File: src/rtl/dmni_mem_arbiter_pkg.sv
// Shared types and constants for the DMNI memory-port arbiter.
package dmni_mem_arbiter_pkg;

    // One memory beat as presented by a requester.
    typedef struct packed {
        logic [3:0]  we;
        logic [31:0] addr;
        logic [31:0] data;
    } mem_req_t;

    // Arbiter FSM states; IDLE performs no memory access, OWNED serves the owner.
    typedef enum logic {
        ARB_IDLE  = 1'b0,
        ARB_OWNED = 1'b1
    } arb_state_t;

    // Default requester slots.
    localparam int REQ_DMA_RX = 0;
    localparam int REQ_DMA_TX = 1;
    localparam int REQ_MON    = 2;

endpackage

File: src/rtl/dmni_mem_arbiter_rr_arbiter.sv
// Combinational round-robin pick: first requester at or above ptr_i
// (wrapping at N-1 -> 0) whose request is set and which is not excluded.
module rr_arbiter #(
    parameter int N = 3
) (
    input  logic [N-1:0]         req_i,
    input  logic [$clog2(N)-1:0] ptr_i,
    input  logic [N-1:0]         excl_i,
    output logic                 valid_o,
    output logic [$clog2(N)-1:0] idx_o
);

    localparam int IW = $clog2(N);

    logic [IW-1:0] cand;

    // Scan N slots starting at the pointer and keep the first eligible one.
    always_comb begin
        valid_o = 1'b0;
        idx_o   = '0;
        cand    = '0;
        for (int k = 0; k < N; k++) begin
            cand = IW'((int'(ptr_i) + k) % N);
            if (!valid_o && req_i[cand] && !excl_i[cand]) begin
                valid_o = 1'b1;
                idx_o   = cand;
            end
        end
    end

endmodule

File: src/rtl/dmni_mem_arbiter.sv
// Owner-based round-robin arbiter sharing the DMNI single memory port among
// N_REQ internal masters, with locked bursts capped at MAX_BURST beats and
// 1-cycle read-data return routed to the issuing requester.
//
// Handshake: req_i[i] offers one beat; the beat is transferred in the cycle
// where gnt_o[i] is high (gnt_o is only ever raised for the registered owner
// while its req_i is high). A requester must hold its beat fields stable until
// granted; dropping req_i without a grant has no side effect.
module dmni_mem_arbiter
    import dmni_mem_arbiter_pkg::*;
#(
    parameter int N_REQ     = 3,
    parameter int MAX_BURST = 16,
    parameter int ADDR_W    = 32
) (
    input  logic                     clk_i,
    input  logic                     rst_ni,
    input  logic [N_REQ-1:0]         req_i,
    input  logic [N_REQ-1:0]         lock_i,
    input  logic [N_REQ*4-1:0]       we_i,
    input  logic [N_REQ*ADDR_W-1:0]  addr_i,
    input  logic [N_REQ*32-1:0]      wdata_i,
    output logic [N_REQ-1:0]         gnt_o,
    output logic [N_REQ-1:0]         rvalid_o,
    output logic [31:0]              rdata_o,
    output logic                     mem_en_o,
    output logic [3:0]               mem_we_o,
    output logic [ADDR_W-1:0]        mem_addr_o,
    output logic [31:0]              mem_data_o,
    input  logic [31:0]              mem_data_i,
    output logic [$clog2(N_REQ)-1:0] owner_o,
    output logic                     busy_o
);

    localparam int IDX_W = $clog2(N_REQ);
    localparam int CNT_W = $clog2(MAX_BURST + 1);
    localparam logic [CNT_W-1:0] LAST_BEAT = CNT_W'(MAX_BURST - 1);
    localparam logic [IDX_W-1:0] LAST_IDX  = IDX_W'(N_REQ - 1);

    arb_state_t        state_q, state_d;
    logic [IDX_W-1:0]  owner_q, owner_d;
    logic [IDX_W-1:0]  rr_ptr_q, rr_ptr_d;
    logic [CNT_W-1:0]  beat_cnt_q, beat_cnt_d;
    logic              rd_pend_q, rd_pend_d;
    logic [IDX_W-1:0]  rd_id_q, rd_id_d;

    logic              own_req, own_lock;
    logic [3:0]        own_we;
    logic [ADDR_W-1:0] own_addr;
    logic [31:0]       own_data;

    logic              owned, beat, forced, rel_own;
    logic [N_REQ-1:0]  excl_mask;
    logic              pick_valid;
    logic [IDX_W-1:0]  pick_idx, pick_next;

    // Select the registered owner's request fields.
    always_comb begin
        own_req  = 1'b0;
        own_lock = 1'b0;
        own_we   = '0;
        own_addr = '0;
        own_data = '0;
        for (int i = 0; i < N_REQ; i++) begin
            if (owner_q == IDX_W'(i)) begin
                own_req  = req_i[i];
                own_lock = lock_i[i];
                own_we   = we_i[i*4 +: 4];
                own_addr = addr_i[i*ADDR_W +: ADDR_W];
                own_data = wdata_i[i*32 +: 32];
            end
        end
    end

    assign owned   = (state_q == ARB_OWNED);
    assign beat    = owned && own_req;
    // The cap applies even while lock_i is held.
    assign forced  = beat && (beat_cnt_q == LAST_BEAT);
    assign rel_own = (beat && !own_lock) || (!own_req && !own_lock) || forced;

    // In IDLE every requester competes; on release the current owner steps aside.
    assign excl_mask = owned ? (N_REQ'(1) << owner_q) : '0;

    rr_arbiter #(
        .N (N_REQ)
    ) u_rr (
        .req_i   (req_i),
        .ptr_i   (rr_ptr_q),
        .excl_i  (excl_mask),
        .valid_o (pick_valid),
        .idx_o   (pick_idx)
    );

    assign pick_next = (pick_idx == LAST_IDX) ? '0 : pick_idx + 1'b1;

    // Next-state logic: ownership hand-over, burst counting, IDLE fallback.
    always_comb begin
        state_d    = state_q;
        owner_d    = owner_q;
        rr_ptr_d   = rr_ptr_q;
        beat_cnt_d = beat_cnt_q;
        case (state_q)
            ARB_IDLE: begin
                if (pick_valid) begin
                    state_d    = ARB_OWNED;
                    owner_d    = pick_idx;
                    rr_ptr_d   = pick_next;
                    beat_cnt_d = '0;
                end
            end
            ARB_OWNED: begin
                if (beat) begin
                    beat_cnt_d = beat_cnt_q + CNT_W'(1);
                end
                if (rel_own) begin
                    beat_cnt_d = '0;
                    if (pick_valid) begin
                        owner_d  = pick_idx;
                        rr_ptr_d = pick_next;
                    end else if (!forced) begin
                        // A forced release with nobody else waiting regrants
                        // the same owner; any other release goes idle.
                        state_d = ARB_IDLE;
                    end
                end
            end
            default: state_d = ARB_IDLE;
        endcase
    end

    // Remember read beats so their data can be routed back next cycle.
    always_comb begin
        rd_pend_d = beat && (own_we == 4'b0000);
        rd_id_d   = owner_q;
    end

    // State registers.
    always_ff @(posedge clk_i or negedge rst_ni) begin
        if (!rst_ni) begin
            state_q    <= ARB_IDLE;
            owner_q    <= '0;
            rr_ptr_q   <= '0;
            beat_cnt_q <= '0;
            rd_pend_q  <= 1'b0;
            rd_id_q    <= '0;
        end else begin
            state_q    <= state_d;
            owner_q    <= owner_d;
            rr_ptr_q   <= rr_ptr_d;
            beat_cnt_q <= beat_cnt_d;
            rd_pend_q  <= rd_pend_d;
            rd_id_q    <= rd_id_d;
        end
    end

    // Memory port and requester-facing outputs.
    always_comb begin
        gnt_o      = beat ? (N_REQ'(1) << owner_q) : '0;
        mem_en_o   = beat;
        mem_we_o   = beat ? own_we   : '0;
        mem_addr_o = beat ? own_addr : '0;
        mem_data_o = beat ? own_data : '0;
        rvalid_o   = rd_pend_q ? (N_REQ'(1) << rd_id_q) : '0;
        rdata_o    = mem_data_i;
        owner_o    = owner_q;
        busy_o     = owned;
    end

endmodule
File: config.mk
export PLATFORM = asap7
export DESIGN_NAME = dmni_mem_arbiter
export DESIGN_NICKNAME = d
export VERILOG_FILES = /design/src/rtl/dmni_mem_arbiter_pkg.sv /design/src/rtl/dmni_mem_arbiter_rr_arbiter.sv /design/src/rtl/dmni_mem_arbiter.sv
export SDC_FILE = /design/constraint.sdc
export NUM_CORES = 1
export LEC_CHECK = 0
export BUFFER_PORTS_ARGS = -buffer_cell BUFx4_ASAP7_75t_R
export CAP_MARGIN = 20
export CORE_MARGIN = 1
export CORE_UTILIZATION = 43
export CORNER = TC
export DETAILED_ROUTE_END_ITERATION = 10
export GPL_TIMING_DRIVEN = 1
export PLACE_DENSITY_LB_ADDON = 0.12
export SYNTH_ARGS = -nofsm -noshare
export SYNTH_HDL_FRONTEND = slang
export SYNTH_SLANG_ARGS = --single-unit
File: constraint.sdc
# times in ps, capacitances in fF
create_clock -name clk_i -period 535 [get_ports clk_i]
set_input_delay 26.75 -clock clk_i [delete_from_list [all_inputs] [get_ports clk_i]]
set_output_delay 26.75 -clock clk_i [all_outputs]
set_load 1 [all_outputs]
File: asap7_excerpts/config.mk
# Excerpt of asap7/config.mk
# A value set with ?= is a default, which the design's own settings replace.
export DONT_USE_CELLS          = *x1p*_ASAP7* *xp*_ASAP7*
export DONT_USE_CELLS          += SDF* ICG*
export PLACE_DENSITY ?= 0.60
export MIN_ROUTING_LAYER       ?= M2
export MIN_CLK_ROUTING_LAYER   ?= M4
export MAX_ROUTING_LAYER       ?= M7
File: asap7_excerpts/tech.lef
# Excerpt of asap7/lef/asap7_tech_1x_201209.lef
LAYER M2
  TYPE ROUTING ;
  DIRECTION HORIZONTAL ;
  WIDTH 0.018 ;
  PITCH 0.045 0.036 ;
END M2
LAYER M3
  TYPE ROUTING ;
  DIRECTION VERTICAL ;
  PITCH 0.036 ;
  WIDTH 0.018 ;
END M3
LAYER M4
  TYPE ROUTING ;
  DIRECTION HORIZONTAL ;
  PITCH 0.048 ;
  WIDTH 0.024 ;
END M4
LAYER M5
  TYPE ROUTING ;
  DIRECTION VERTICAL ;
  PITCH 0.048 ;
  WIDTH 0.024 ;
END M5
LAYER M6
  TYPE ROUTING ;
  DIRECTION HORIZONTAL ;
  PITCH 0.064 ;
  WIDTH 0.032 ;
END M6
LAYER M7
  TYPE ROUTING ;
  DIRECTION VERTICAL ;
  PITCH 0.064 ;
  WIDTH 0.032 ;
  TYPE ROUTING ;
  DIRECTION VERTICAL ;
END M7
# Excerpt of asap7/lef/asap7sc7p5t_28_R_1x_220121a.lef
SITE asap7sc7p5t
  CLASS CORE ;
  SIZE 0.054 BY 0.270 ;
END asap7sc7p5t
File: asap7_excerpts/setRC.tcl
# Excerpt of asap7/setRC.tcl
# kohm/um and fF/um, for estimates until the routed wires are extracted.
set_layer_rc -layer M2 -resistance 4.62311E-02 -capacitance 1.84542E-01
set_layer_rc -layer M3 -resistance 3.63251E-02 -capacitance 1.53955E-01
set_layer_rc -layer M4 -resistance 2.03083E-02 -capacitance 1.89434E-01
set_layer_rc -layer M5 -resistance 1.93005E-02 -capacitance 1.71593E-01
set_layer_rc -layer M6 -resistance 1.18619E-02 -capacitance 1.76146E-01
set_layer_rc -layer M7 -resistance 1.25311E-02 -capacitance 1.47030E-01
set_wire_rc -signal -resistance 3.23151E-02 -capacitance 1.73323E-01
set_wire_rc -clock -resistance 5.13971E-02 -capacitance 1.44549E-01
File: asap7_excerpts/cells.lib
/* Parts of the Liberty data used for synthesis and timing (excerpt, values as in the source). It
   holds, for a selection of cell families, the type with the most total area after synthesis (run
   1). It also covers part of the worst setup path after synthesis (run 1). Some of that path's arcs
   have their delay table, with only the index points near the path's slews and loads. Where several
   tables fit an arc's edges, the slowest sets its delay; tables that set no delay on this path are
   left out. Further tables are examples, with their first few index points only. All files have the
   units and conditions of the first. Everything else is left out. */
/* asap7/lib/NLDM/asap7sc7p5t_AO_RVT_TT_nldm_211120.lib.gz */
library (asap7sc7p5t_AO_RVT_TT_nldm_211120) {
  delay_model : table_lookup;
  capacitive_load_unit (1,ff);
  leakage_power_unit : "1pW";
  time_unit : "1ps";
  voltage_unit : "1V";
  input_threshold_pct_fall : 50;
  input_threshold_pct_rise : 50;
  nom_temperature : 25;
  nom_voltage : 0.7;
  output_threshold_pct_fall : 50;
  output_threshold_pct_rise : 50;
  slew_lower_threshold_pct_fall : 10;
  slew_lower_threshold_pct_rise : 10;
  slew_upper_threshold_pct_fall : 90;
  slew_upper_threshold_pct_rise : 90;
  operating_conditions (PVT_0P7V_25C) {
    process : 1;
    temperature : 25;
    voltage : 0.7;
  }
  lu_table_template (delay_template_7x7_x1) {
    variable_1 : input_net_transition;
    variable_2 : total_output_net_capacitance;
  }
  power_lut_template (power_template_7x7_x1) {
    variable_1 : input_transition_time;
    variable_2 : total_output_net_capacitance;
  }
  cell (AO21x1_ASAP7_75t_R) {
    area : 0.08748;
    pin (Y) {
      direction : output;
      function : "(A1 * A2) + (B)";
      timing () {
        related_pin : "B";
        timing_sense : positive_unate;
        timing_type : combinational;
        when : "(!A1 * A2)";
        cell_fall (delay_template_7x7_x1) {
          index_1 ("5, 10, 20");
          index_2 ("0.72, 1.44, 2.88");
          values ( \
            "20.81, 23.8612, 29.1279", \
            "22.0584, 25.1099, 30.3734", \
            "24.6174, 27.6486, 32.9208" \
          );
        }
      }
    }
    pin (A1) {
      direction : input;
      capacitance : 0.556025;
    }
    pin (A2) {
      direction : input;
      capacitance : 0.57002;
    }
    pin (B) {
      direction : input;
      capacitance : 0.570737;
    }
  }
  cell (AO22x1_ASAP7_75t_R) {
    area : 0.13122;
    leakage_power () {
      value : 109.675;
    }
    pin (Y) {
      direction : output;
      function : "(A1 * A2) + (B1 * B2)";
      internal_power () {
        related_pin : "B2";
        when : "(!A1 * !A2 * B1)";
        rise_power (power_template_7x7_x1) {
          index_1 ("5, 10, 20");
          index_2 ("0.72, 1.44");
          values ( \
            "0.103749, 0.108001", \
            "0.10092, 0.104738", \
            "0.0961387, 0.0986518" \
          );
        }
      }
    }
    pin (A1) {
      direction : input;
      capacitance : 0.373286;
    }
    pin (A2) {
      direction : input;
      capacitance : 0.408576;
    }
    pin (B1) {
      direction : input;
      capacitance : 0.396932;
    }
    pin (B2) {
      direction : input;
      capacitance : 0.423442;
    }
  }
}
/* asap7/lib/NLDM/asap7sc7p5t_INVBUF_RVT_TT_nldm_220122.lib.gz */
library (asap7sc7p5t_INVBUF_RVT_TT_nldm_211120) {
  cell (BUFx2_ASAP7_75t_R) {
    area : 0.0729;
    leakage_power () {
      value : 136.426;
    }
    pin (Y) {
      direction : output;
      function : "A";
    }
    pin (A) {
      direction : input;
      capacitance : 0.534279;
    }
  }
}
/* asap7/lib/NLDM/asap7sc7p5t_OA_RVT_TT_nldm_211120.lib.gz */
library (asap7sc7p5t_OA_RVT_TT_nldm_211120) {
  lu_table_template (delay_template_7x7_x1) {
    variable_1 : input_net_transition;
    variable_2 : total_output_net_capacitance;
  }
  cell (OA211x2_ASAP7_75t_R) {
    area : 0.11664;
    pin (Y) {
      direction : output;
      function : "(A1 * B * C) + (A2 * B * C)";
      timing () {
        related_pin : "B";
        timing_sense : positive_unate;
        timing_type : combinational;
        when : "(A1 * A2 * C)";
        cell_fall (delay_template_7x7_x1) {
          index_1 ("10, 20");
          index_2 ("2.88, 5.76");
          values ( \
            "40.8781, 47.2683", \
            "44.159, 50.5925" \
          );
        }
      }
    }
    pin (A1) {
      direction : input;
      capacitance : 0.488092;
    }
    pin (A2) {
      direction : input;
      capacitance : 0.516908;
    }
    pin (B) {
      direction : input;
      capacitance : 0.393812;
    }
    pin (C) {
      direction : input;
      capacitance : 0.404454;
    }
  }
  cell (OA21x2_ASAP7_75t_R) {
    area : 0.10206;
    leakage_power () {
      value : 177.822;
    }
    pin (Y) {
      direction : output;
      function : "(A1 * B) + (A2 * B)";
    }
    pin (A1) {
      direction : input;
      capacitance : 0.554684;
    }
    pin (A2) {
      direction : input;
      capacitance : 0.584891;
    }
    pin (B) {
      direction : input;
      capacitance : 0.572654;
    }
  }
}
/* asap7/lib/NLDM/asap7sc7p5t_SEQ_RVT_TT_nldm_220123.lib */
library (asap7sc7p5t_SEQ_RVT_TT_nldm_220123) {
  lu_table_template (delay_template_7x7) {
    variable_1 : input_net_transition;
    variable_2 : total_output_net_capacitance;
  }
  cell (DFFASRHQNx1_ASAP7_75t_R) {
    area : 0.37908;
    leakage_power () {
      value : 288.555;
    }
    pin (QN) {
      direction : output;
      function : "IQN";
      timing () {
        related_pin : "CLK";
        timing_sense : non_unate;
        timing_type : rising_edge;
        cell_fall (delay_template_7x7) {
          index_1 ("5, 10, 20");
          index_2 ("0.72, 1.44, 2.88");
          values ( \
            "52.3163, 58.133, 67.2161", \
            "54.0278, 59.8579, 68.9454", \
            "57.3852, 63.2169, 72.3062" \
          );
        }
      }
    }
    pin (CLK) {
      direction : input;
      capacitance : 0.462899;
    }
    pin (D) {
      direction : input;
      capacitance : 0.561679;
    }
    pin (RESETN) {
      direction : input;
      capacitance : 0.73979;
    }
    pin (SETN) {
      direction : input;
      capacitance : 1.07945;
    }
    ff (IQN,IQNN) {
      clear : "!SETN";
      clocked_on : "CLK";
      next_state : "!D";
      preset : "!RESETN";
    }
  }
}
/* asap7/lib/NLDM/asap7sc7p5t_SIMPLE_RVT_TT_nldm_211120.lib.gz */
library (asap7sc7p5t_SIMPLE_RVT_TT_nldm_211120) {
  lu_table_template (delay_template_7x7_x1) {
    variable_1 : input_net_transition;
    variable_2 : total_output_net_capacitance;
  }
  cell (AND2x2_ASAP7_75t_R) {
    area : 0.08748;
    leakage_power () {
      value : 149.786;
    }
    pin (Y) {
      direction : output;
      function : "(A * B)";
      timing () {
        related_pin : "A";
        timing_sense : positive_unate;
        timing_type : combinational;
        cell_fall (delay_template_7x7_x1) {
          index_1 ("5, 10, 20");
          index_2 ("1.44, 2.88, 5.76");
          values ( \
            "19.9919, 23.1239, 28.4419", \
            "21.725, 24.9537, 30.1952", \
            "25.4196, 28.5315, 33.8085" \
          );
        }
      }
    }
    pin (A) {
      direction : input;
      capacitance : 0.483326;
    }
    pin (B) {
      direction : input;
      capacitance : 0.526322;
    }
  }
  cell (NOR2x1_ASAP7_75t_R) {
    area : 0.08748;
    pin (Y) {
      direction : output;
      function : "(!A * !B)";
      timing () {
        related_pin : "B";
        timing_sense : negative_unate;
        timing_type : combinational;
        cell_rise (delay_template_7x7_x1) {
          index_1 ("20, 40, 80");
          index_2 ("2.88, 5.76, 11.52");
          values ( \
            "21.623, 32.8967, 55.2697", \
            "27.8606, 39.4473, 61.8779", \
            "36.3008, 51.8688, 75.5422" \
          );
        }
      }
    }
    pin (A) {
      direction : input;
      capacitance : 1.00136;
    }
    pin (B) {
      direction : input;
      capacitance : 1.01718;
    }
  }
}
Use of the excerpt's cells after synthesis (run 1)

Instances and area:

| cell type        | count | area of all instances (µm²) |
|---|---|---|
| AO22x1           | 70    | 9.185 |
| AND2x2           | 79    | 6.911 |
| AO21x1           | 73    | 6.386 |
| BUFx2            | 78    | 5.686 |
| DFFASRHQNx1      | 12    | 4.549 |
| OA21x2           | 8     | 0.816 |
| OA211x2          | 6     | 0.700 |
| NOR2x1           | 3     | 0.262 |
| other types (26) | 138   | 12.787 |
| total            | 467   | 47.283 |

Slew, load and delay along the worst setup path after synthesis (run 1)

No wires, ideal clock.

Kind: reg-to-reg
Launch clock arrival: 0.0 ps

Arcs:

| cell type   | arc       | transitions  | input slew (ps) | load (fF) | cell delay (ps) | output arrival (ps) |
|---|---|---|---|---|---|---|
| DFFASRHQNx1 | CLK -> QN | rise -> fall | 0.0             | 2.67      | 64.2            | 64.2 |
| BUFx3       | A -> Y    | fall -> fall | 36.7            | 5.61      | 33.1            | 97.3 |
| AND2x2      | A -> Y    | fall -> fall | 17.8            | 0.57      | 22.7            | 120.0 |
| AO21x1      | B -> Y    | fall -> fall | 7.3             | 0.39      | 20.0            | 140.0 |
| AO22x1      | B1 -> Y   | fall -> fall | 7.9             | 1.99      | 31.0            | 171.0 |
| OA211x2     | B -> Y    | fall -> fall | 19.5            | 3.77      | 46.0            | 217.0 |
| NOR2x1      | B -> Y    | fall -> rise | 23.4            | 3.29      | 24.3            | 241.3 |
| AO31x2      | A1 -> Y   | rise -> rise | 34.7            | 0.56      | 26.3            | 267.6 |

Data arrival time: 267.6 ps
Data required time: 516.0 ps
Path slack: 248.4 ps

==> results.sh, run 1 <==
export IMPL_status="complete, no violations"
export IMPL_clk_pin_slew_ps=24
export IMPL_clkSinkCount=12
export IMPL_drive_above_1_share=0.582
export IMPL_tns_ps=0
export IMPL_drt_first_pass_iters=2
export IMPL_dieArea_sq_um=156
export IMPL_cts_tree="built"
export IMPL_diodes=0
export IMPL_finalNonFillerCells=772
export IMPL_ys_top_cells_by_area="AO22x1 19%, AND2x2 15%, AND3x1 14%"
export IMPL_critPathRequiredTime_ps=508
export IMPL_finalMaxSlewViolations=0
export IMPL_hold_class="in -> async"
export IMPL_crit_chain="BUFx6f > AND2x2 > AO21x1 > AO22x2 > BUFx6f > AND3x1 > BUFx4"
export IMPL_maxSlewHeadroom=0.471
export IMPL_leakage_nw=71.3
export IMPL_vias=5593
export IMPL_clock_fmax_mhz=2240
export IMPL_die_w_um=12.5
export IMPL_async_flop_share=1.00
export IMPL_initial_core_util=0.442
export IMPL_fin_crit_ps=447
export IMPL_synthCells=467
export IMPL_rows=38
export IMPL_ir_drop_mv=6.00
export IMPL_routed_wl_um=1860
export IMPL_slowest_delay_ps=71
export IMPL_drv_cap=0
export IMPL_die_h_um=12.5
export IMPL_post_synth_cell_area_avg_sq_um=0.101
export IMPL_cp_slowest_cell="AO22x2"
export IMPL_via_per_inst=7.24
export IMPL_synth_common_cells="79 x AND2x2, 78 x AND3x1, 78 x BUFx2"
export IMPL_grt_setup_unrepaired="false"
export IMPL_grt_usage=0.139
export IMPL_start_kind="flip-flop"
export IMPL_synthToLayoutAreaGrowth_pct=57.3
export IMPL_ios=354
export IMPL_grt_pass1_vias=5309
export IMPL_io_buffers=289
export IMPL_yosysMostFrequentCell="AND2x2"
export IMPL_grt_pass1_wl_um=2760
export IMPL_hold_buffers=2
export IMPL_cts_resized_gates=0
export IMPL_synth_top_area_share=0.194
export IMPL_worst_setup_path_end_kind="primary output"
export IMPL_htreeDepth=1
export IMPL_dp_hpwl_um=1460
export IMPL_core_sq_um=107
export IMPL_place_inst=766
export IMPL_worstSetupPathType="reg -> out"
export IMPL_grt_ovfl_total=0
export IMPL_ys_seq_area_frac=0.0962
export IMPL_finalHoldViolCount=0
export IMPL_p_per_area_nw_per_um2=10100
export IMPL_clk_latency_ps=42
export IMPL_path_common_cell="BUFx6f"
export IMPL_fin_crit_sh=0.835
export IMPL_synth_flop_cell="DFFASRHQNx1"
export IMPL_finalClockSkew_ps=2.85
export IMPL_yosysWarnings=1
export IMPL_cts_max_path_buffers=2
export IMPL_tightest_slew_ps=169
export IMPL_num_nets_final=941
export IMPL_rr_worst_depth=7
export IMPL_root_buffer="BUFx2"
export IMPL_grt_max_degree=90
export IMPL_postCtsSetupBuffers=0
export IMPL_syn_area_sq_um=47.3
export IMPL_critPathArrivalTime_ps=420
export IMPL_setup_violations_final=0
export IMPL_crit_fanout=74
export IMPL_cts_buffers_inserted=3
export IMPL_gp_congestion=0.567
export IMPL_drc=0
export IMPL_synth_seq_cells=12
export IMPL_drtAntennaViolNets=0
export IMPL_synth_cell_types=34
export IMPL_yosysTopAreaCell="AO22x1"
export IMPL_drt_initial_drc_count=136
export IMPL_wl_per_cell_um=2.41
export IMPL_final_util=0.696
==> sequential cells by signal, indices dropped and copies added, names as in the netlist <==
register / flops
beat_cnt_q: 5
busy_o: 1
owner_o: 1
rd_id_q: 2
rd_pend_q: 1
rr_ptr_q: 2
==> path summary, 6_finish.rpt <==
kind	startpoint	endpoint	slack [ps]
worst max-delay path	owner_o[1]	mem_addr_o[1]	88
worst min-delay path	rst_ni	rd_pend_q	20
worst max register to register	owner_o[1]	beat_cnt_q[3]	150
worst min register to register	rr_ptr_q[1]	rd_id_q[0]	62
max in group asynchronous	rst_ni	beat_cnt_q[4]	494
min in group clk_i	we_i[6]	rd_pend_q	50
==> logic make-up (layout without fill, tap and decap cells) <==
logic type,after synthesis,count (layout),share of synthesized area
AND/OR/NAND/NOR,178,178,0.335
buffers and inverters,101,319,0.153
flip-flops,12,12,0.0962
XOR/XNOR,2,2,0.00709
other,1,12,0.000925
AO/OA/AOI/OAI,173,173,0.408
==> metal layers <==
layer | track usage | wire length, um | share of wire | up-vias
M4 | 0.0798 | 327 | 0.18 | 208
M6 | 0.00249 | 2 | 0.0011 | 0
M5 | 0.0758 | 191 | 0.10 | 14
M2 | 0.278 | 556 | 0.30 | 2763
M7 | 0 | 0 | 0 | -
M1 | - | - | - | 2107
M3 | 0.254 | 780 | 0.42 | 501
==> final cells by class <==
| cell class | instances | area [sq um] |
|---|---|---|
| well taps | 76 | 2.22 |
| inverters | 18 | 0.831 |
| fillers | 665 | 32.5 |
| multi-input cells | 353 | 35.5 |
| clock buffers | 4 | 0.394 |
| repair buffers | 297 | 30.4 |
| tie cells | 12 | 0.525 |
| flip-flops and latches | 12 | 4.55 |
==> stage by stage <==
step | setup WS [ps] | cell area [sq um] | hold slack [ps] | total power, mW
after floorplan | 248 | 47.8 | 5.59 | 0.575
after global placement | 146 | 73.8 | 32.1 | 0.725
after detailed placement | 145 | 73.8 | 32.1 | 0.731
after CTS | 96.2 | 74.4 | 18.9 | 0.753
after global routing | 72.8 | 74.4 | 21.2 | 0.786
final | 88.3 | 74.4 | 20.4 | 0.754
==> worst max-delay path, delay by kind of cell (launching register included) <==
family | cells | cell delay [ps]
buffers and inverters | 3 | 126
and+or+nand+nor | 2 | 66
AOI/OAI and AO/OA | 2 | 92
DFF | 1 | 69
==> cell usage in the layout, fill, tap and decap left out <==
cell type / instances
BUFx4: 289
AND2x2: 79
AND3x1: 78
AO21x1: 73
AO22x1: 69
INVx1: 15
DFFASRHQNx1: 12
TIEHIx1: 12
OA21x2: 8
OA211x2: 6
OR3x1: 6
AO221x1: 5
BUFx2: 5
BUFx6f: 4
INVx2: 3
NAND2x1: 3
NOR2x1: 3
AOI21x1: 3
AO21x2: 3
OR4x1: 2
OR5x1: 2
BUFx3: 2
AO22x2: 1
XNOR2x1: 1
NAND2x2: 1
NOR3x1: 1
OR2x2: 1
AOI22x1: 1
AND4x1: 1
AOI221x1: 1
OAI21x1: 1
XOR2x2: 1
AO32x1: 1
AO31x2: 1
AND5x1: 1
BUFx8: 1
==> report_power, final <==
group	total [mW]	switching (mW)	leakage (nW)	internal [mW]
Combinational	0.685	0.308	68.9	0.377
Sequential	0.0475	0.0117	1.94	0.0358
Clock	0.0211	0.00917	0.443	0.0120
Total	0.754	0.329	71.3	0.425
Power figures use the tool's default switching activity.
==> run 2: changes to the inputs <==
--- a/config.mk
+++ b/config.mk
@@ -5,10 +5,11 @@
 export SDC_FILE = /design/constraint.sdc
 export NUM_CORES = 1
 export LEC_CHECK = 0
+export ABC_AREA = 1
 export BUFFER_PORTS_ARGS = -buffer_cell BUFx4_ASAP7_75t_R
 export CAP_MARGIN = 20
 export CORE_MARGIN = 1
-export CORE_UTILIZATION = 43
+export CORE_UTILIZATION = 34
 export CORNER = TC
 export DETAILED_ROUTE_END_ITERATION = 10
 export GPL_TIMING_DRIVEN = 1
==> constraint.sdc (replaced) <==
# times in ps, capacitances in fF
create_clock -name clk_i -period 370 [get_ports clk_i]
set_input_delay 18.5 -clock clk_i [delete_from_list [all_inputs] [get_ports clk_i]]
set_output_delay 18.5 -clock clk_i [all_outputs]
set_load 1 [all_outputs]
==> results.sh, run 2 <==
export IMPL_setup_slack_ps=4.68
export IMPL_finalClockSkew_ps=1.92
export IMPL_synth_compound_area_share=0.406
export IMPL_htreeDepth=1
export IMPL_synth_xor_area_share=0.0120
export IMPL_reg2reg_slack_ps=35
export IMPL_worstSetupPathType="reg -> out"
export IMPL_drive_above_1_share=0.601
export IMPL_layout_commonest_cell="BUFx4"
export IMPL_drc=0
export IMPL_grt_max_degree=43
export IMPL_finalNonFillerCells=714
export IMPL_hold_class="in -> async"
export IMPL_synthSimpleGateAreaFrac=0.321
export IMPL_design_area_sq_um=70.3
export IMPL_synth_cell_types=33
export IMPL_io_buffers=289
export IMPL_dp_hpwl_um=1500
export IMPL_drt_initial_drc_count=115
export IMPL_status="complete, no violations"
export IMPL_yosysTopAreaCell="AO22x1"
export IMPL_synthAdderAreaFrac=0
export IMPL_largestRegisters="beat_cnt_q: 5 flops, rd_id_q: 2 flops, rr_ptr_q: 2 flops"
export IMPL_setup_violations_final=0
export IMPL_cts_tree="built"
export IMPL_leakage_nw=68.7
export IMPL_dp_slack_ps=22.3
export IMPL_gp_congestion=0.613
export IMPL_drtAntennaViolNets=0
export IMPL_fillers=655
export IMPL_start_kind="flip-flop"
export IMPL_largest_reg_flops=5
export IMPL_async_flop_share=1.00
export IMPL_wl_per_cell_um=2.44
export IMPL_cp_slowest_cell="DFFASRHQNx1"
export IMPL_finalHoldViolCount=0
export IMPL_crit_fanout=24
export IMPL_seq_area_sq_um=4.55
export IMPL_clkSinkCount=12
export IMPL_worst_setup_path_end_kind="primary output"
export IMPL_grt_pass1_wl_um=2590
export IMPL_post_synth_cell_area_avg_sq_um=0.107
export IMPL_rows=39
export IMPL_tns_ps=0
export IMPL_cts_max_path_buffers=2
export IMPL_clk_pin_slew_ps=16
export IMPL_path_common_cell="BUFx6f"
export IMPL_crit_chain="BUFx6f > NAND2x2 > INVx3 > BUFx6f > AO22x1 > AO21x1 > AND2x2 > BUFx4"
export IMPL_critPathArrivalTime_ps=347
export IMPL_root_buffer="BUFx4"
export IMPL_synthToLayoutAreaGrowth_pct=75.7
export IMPL_initial_core_util=0.352
export IMPL_dpl_cell_area_sq_um=68.8
export IMPL_synth_top_area_share=0.157
export IMPL_diodes=0
export IMPL_ios=354
export IMPL_vias=4858
export IMPL_drt_first_pass_iters=4
export IMPL_slowest_delay_ps=74
export IMPL_grt_ovfl_total=0
export IMPL_core_sq_um=114
export IMPL_finalMaxSlewViolations=0
export IMPL_multi_input_area_sq_um=30.0
export IMPL_yosysMostFrequentCell="BUFx2"
export IMPL_num_nets_final=882
export IMPL_critPathRequiredTime_ps=352
export IMPL_drv_cap=0
export IMPL_fin_crit_ps=365
export IMPL_grt_setup_unrepaired="true"
export IMPL_via_per_inst=6.80
export IMPL_place_inst=703
export IMPL_synth_seq_cells=12
export IMPL_crit_buf_inv=4
export IMPL_dieArea_sq_um=165
export IMPL_routed_wl_um=1740
export IMPL_die_h_um=12.9
export IMPL_synth_common_cells="55 x BUFx2, 48 x AO21x1, 48 x AO22x1"
export IMPL_largest_register="beat_cnt_q"
export IMPL_clk_latency_ps=47
export IMPL_ys_top_cells_by_area="AO22x1 16%, DFFASRHQNx1 11%, AO21x1 10%"
export IMPL_fin_crit_sh=0.987
export IMPL_die_w_um=12.9
export IMPL_ys_seq_area_frac=0.114
export IMPL_layout_common_cells="292 x BUFx4, 48 x AO21x1, 47 x AND2x2"
export IMPL_maxSlewHeadroom=0.725
export IMPL_cts_buffers_inserted=3
export IMPL_synth_comb_area_leader="compound AO/OA/AOI/OAI gates"
export IMPL_crit_family="buffers and inverters"
export IMPL_synth_flop_cell="DFFASRHQNx1"
export IMPL_syn_area_sq_um=40.0
export IMPL_grt_pass1_vias=4789
export IMPL_synthCells=375
export IMPL_clock_fmax_mhz=2740
export IMPL_ir_drop_mv=6.09
export IMPL_yosysWarnings=1
export IMPL_grt_usage=0.124
export IMPL_p_per_area_nw_per_um2=14900
export IMPL_tightest_slew_ps=88.1
==> run 2: cell count changes after synthesis, moves of 5 or more <==
cell | before | now
AO221x1 | 5 | 16
OA21x2 | 8 | 0
NOR2x1 | 3 | 26
AO22x1 | 70 | 48
NAND2x1 | 3 | 22
AND2x2 | 79 | 47
OR3x1 | 6 | 1
NOR2x2 | 0 | 5
BUFx2 | 78 | 55
OA211x2 | 6 | 1
AND3x1 | 78 | 26
AO21x1 | 73 | 48
OAI21x1 | 1 | 11
==> run 2: routing by layer <==
metal | global-route usage | wire [um] | up-vias
M5 | 0.0651 | 187 | 12
M2 | 0.233 | 504 | 2347
M6 | 0.00266 | 3 | 0
M7 | 0 | 0 | -
M4 | 0.0831 | 311 | 186
M3 | 0.230 | 736 | 490
M1 | - | - | 1823
==> run 2: timing repair <==
action / 4_1_cts / 5_1_grt
pin swaps: 0 / 2
gates resized for setup: 16 / 5
hold buffers: 2 / 0
setup endpoints to repair: 52 / 64
gates cloned: 1 / 1
setup buffers: 1 / 3
hold endpoints to repair: 12 / 0
==> run 2: power breakdown <==
part | internal [mW] | switching (mW)
clock | 0.0146 | 0.0115
sequential | 0.0503 | 0.0159
combinational | 0.506 | 0.448
==> run 2: cells by family after synthesis <==
group,Yosys count
xor gates and xnor gates,3
buffers and inverters,84
AOI/OAI and AO/OA,138
DFF,12
other,1
and+or+nand+nor,137
==> run 2: stage by stage <==
step | power [mW] | utilization | hold slack [ps]
after floorplan | 0.699 | - | -2.66
after global placement | 0.985 | 0.605 | 23.9
after detailed placement | 0.993 | 0.605 | 23.7
after CTS | 1.04 | 0.615 | 9.77
after global routing | 1.10 | 0.618 | 11.1
final | 1.05 | 0.618 | 9.93
==> run 2: worst register-to-register path: stages, from the launching register on <==
cell and delay [ps]:
DFFASRHQNx1 58, BUFx6f 28, INVx5 22, NAND2x2 19
BUFx3 24, AND3x1 29, NOR2x1 13, NOR2x1 23
NOR2x1 20, AOI21x1 45, AOI21x1 27, NOR2x2 12
==> run 2: cell type report <==
cell class	instances	area share
tap	78	0.0323
clock buffer	3	0.00435
inverter	23	0.0170
tie	12	0.00746
sequential	12	0.0647
multi-input combinational	280	0.427
timing repair buffer	306	0.447
==> run 2: final timing paths <==
path,cells past startpoint,start,endpoint
worst min register to register,1,beat_cnt_q[2],beat_cnt_q[2]
worst max-delay path,8,owner_o[1],mem_addr_o[4]
min in group clk_i,3,we_i[10],rd_pend_q
worst max register to register,11,rr_ptr_q[1],beat_cnt_q[3]
max in group asynchronous,3,rst_ni,rd_pend_q
worst min-delay path,3,rst_ni,busy_o
==> run 3: changes to the inputs <==
--- a/config.mk
+++ b/config.mk
@@ -13,7 +13,7 @@
 export CORNER = TC
 export DETAILED_ROUTE_END_ITERATION = 10
 export GPL_TIMING_DRIVEN = 1
-export PLACE_DENSITY_LB_ADDON = 0.12
+export PLACE_DENSITY = 0.79
 export SYNTH_ARGS = -nofsm -noshare
 export SYNTH_HDL_FRONTEND = slang
 export SYNTH_SLANG_ARGS = --single-unit
==> results.sh, run 3 (synthesis gave the netlist of run 2 again) <==
export IMPL_dp_hpwl_um=1560
export IMPL_fin_crit_ps=364
export IMPL_initial_core_util=0.352
export IMPL_cts_buffers_inserted=3
export IMPL_drt_first_pass_iters=4
export IMPL_cp_slowest_cell="DFFASRHQNx1"
export IMPL_grt_max_degree=53
export IMPL_clock_fmax_mhz=2750
export IMPL_rows=39
export IMPL_hold_class="in -> async"
export IMPL_worst_setup_path_end_kind="primary output"
export IMPL_gp_congestion=0.564
export IMPL_htreeDepth=1
export IMPL_design_area_sq_um=71.4
export IMPL_rr_worst_depth=12
export IMPL_layout_commonest_cell="BUFx4"
export IMPL_drive_above_1_share=0.603
export IMPL_grt_usage=0.126
export IMPL_drv_cap=0
export IMPL_wl_per_cell_um=2.55
export IMPL_crit_chain="BUFx3 > BUFx3 > NAND2x2 > INVx1 > BUFx6f > AO22x1 > AO21x1 > AND2x2 > BUFx4"
export IMPL_cts_tree="built"
export IMPL_diodes=0
export IMPL_synthToLayoutAreaGrowth_pct=78.2
export IMPL_fillers=600
export IMPL_grt_pass1_wl_um=2620
export IMPL_multi_input_area_sq_um=30.1
export IMPL_cts_max_path_buffers=2
export IMPL_die_h_um=12.9
export IMPL_largest_register="beat_cnt_q"
export IMPL_setup_violations_final=0
export IMPL_seq_area_sq_um=4.55
export IMPL_wl_m4_um=337
export IMPL_clk_latency_ps=49
export IMPL_dp_slack_ps=28.6
export IMPL_leakage_nw=70.1
export IMPL_largest_reg_flops=5
export IMPL_vias=5045
export IMPL_tightest_slew_ps=88.4
export IMPL_rr_startpoint="rr_ptr_q[1]"
export IMPL_reg2reg_slack_ps=14
export IMPL_finalNonFillerCells=723
export IMPL_grt_ovfl_total=0
export IMPL_final_util=0.627
export IMPL_place_inst=703
export IMPL_worstSetupPathType="reg -> out"
export IMPL_ir_drop_mv=7.73
export IMPL_root_buffer="BUFx4"
export IMPL_p_per_area_nw_per_um2=15200
export IMPL_layout_common_cells="292 x BUFx4, 48 x AO22x1, 48 x AO21x1"
export IMPL_largestRegisters="beat_cnt_q: 5 flops, rd_id_q: 2 flops, rr_ptr_q: 2 flops"
export IMPL_clk_pin_slew_ps=19
export IMPL_whs_ps=7.34
export IMPL_dpl_cell_area_sq_um=68.7
export IMPL_io_buffers=289
export IMPL_start_kind="flip-flop"
export IMPL_fin_crit_sh=0.983
export IMPL_tns_ps=0
export IMPL_power_mw=1.08
export IMPL_setup_slack_ps=6.14
export IMPL_core_sq_um=114
export IMPL_finalHoldViolCount=0
export IMPL_clkSinkCount=12
export IMPL_die_w_um=12.9
export IMPL_ios=354
export IMPL_path_common_cell="BUFx3"
export IMPL_status="complete, no violations"
export IMPL_drtAntennaViolNets=0
export IMPL_critPathArrivalTime_ps=345
export IMPL_num_nets_final=890
export IMPL_crit_buf_inv=5
export IMPL_drc=0
export IMPL_wl_m3_um=741
export IMPL_dieArea_sq_um=165
export IMPL_crit_fanout=42
export IMPL_top_layer="M6"
export IMPL_finalMaxSlewViolations=0
export IMPL_routed_wl_um=1840
export IMPL_crit_family="buffers and inverters"
export IMPL_m2_length_um=571
export IMPL_critPathRequiredTime_ps=352
export IMPL_slowest_delay_ps=64
export IMPL_drt_initial_drc_count=171
export IMPL_maxSlewHeadroom=0.724
export IMPL_worstReg2RegEnd="rr_ptr_q[0]"
export IMPL_via_per_inst=6.98
export IMPL_grt_pass1_vias=4750
export IMPL_finalClockSkew_ps=1.86
run 3: worst max-delay path by stage:
stage / endpoint / from / cells after the start / slack [ps]
after floorplan: owner_o[1] / rr_ptr_q[1] / 9 / 61
after global placement: mem_data_o[14] / owner_o[1] / 8 / 33
after detailed placement: rr_ptr_q[0] / owner_o[1] / 10 / 29
after CTS: mem_data_o[14] / rr_ptr_q[1] / 9 / -3
after global routing: mem_addr_o[11] / rr_ptr_q[1] / 10 / -5
final: mem_addr_o[23] / rr_ptr_q[1] / 9 / 6
run 3: where the power goes:
part	switching, mW	internal [mW]	leakage (nW)
Combinational	0.453	0.524	67.5
Sequential	0.0162	0.0502	1.92
Clock	0.0146	0.0236	0.597
Total	0.484	0.598	70.1
run 3: layer usage:
| metal | vias up | GRT usage |
|---|---|---|
| M7 | - | 0 |
| M6 | 0 | 0.00495 |
| M5 | 16 | 0.0586 |
| M4 | 219 | 0.0805 |
| M3 | 526 | 0.224 |
| M2 | 2444 | 0.256 |
| M1 | 1840 | - |
run 3: layout make-up:
cell class | count | share of cell area
Timing Repair Buffer | 314 | 0.453
Multi-Input combinational cell | 280 | 0.421
Sequential cell | 12 | 0.0638
Tap cell | 78 | 0.0319
Inverter | 23 | 0.0163
Tie cell | 12 | 0.00736
Clock buffer | 4 | 0.00674
run 3: tightest hold or removal path, stage by stage:
cell and delay, ps:
BUFx2 14, BUFx4 21, BUFx2 36
run 3: repair_timing:
item                                    in CTS  in global routing
cloned                                       1                  1
hold buffers                                 2                  0
endpoints found under the setup margin      53                 64
pin swaps                                    1                  6
setup buffers                                2                 10
gates resized for setup                     10                 12
hold endpoints to repair                    12                  0
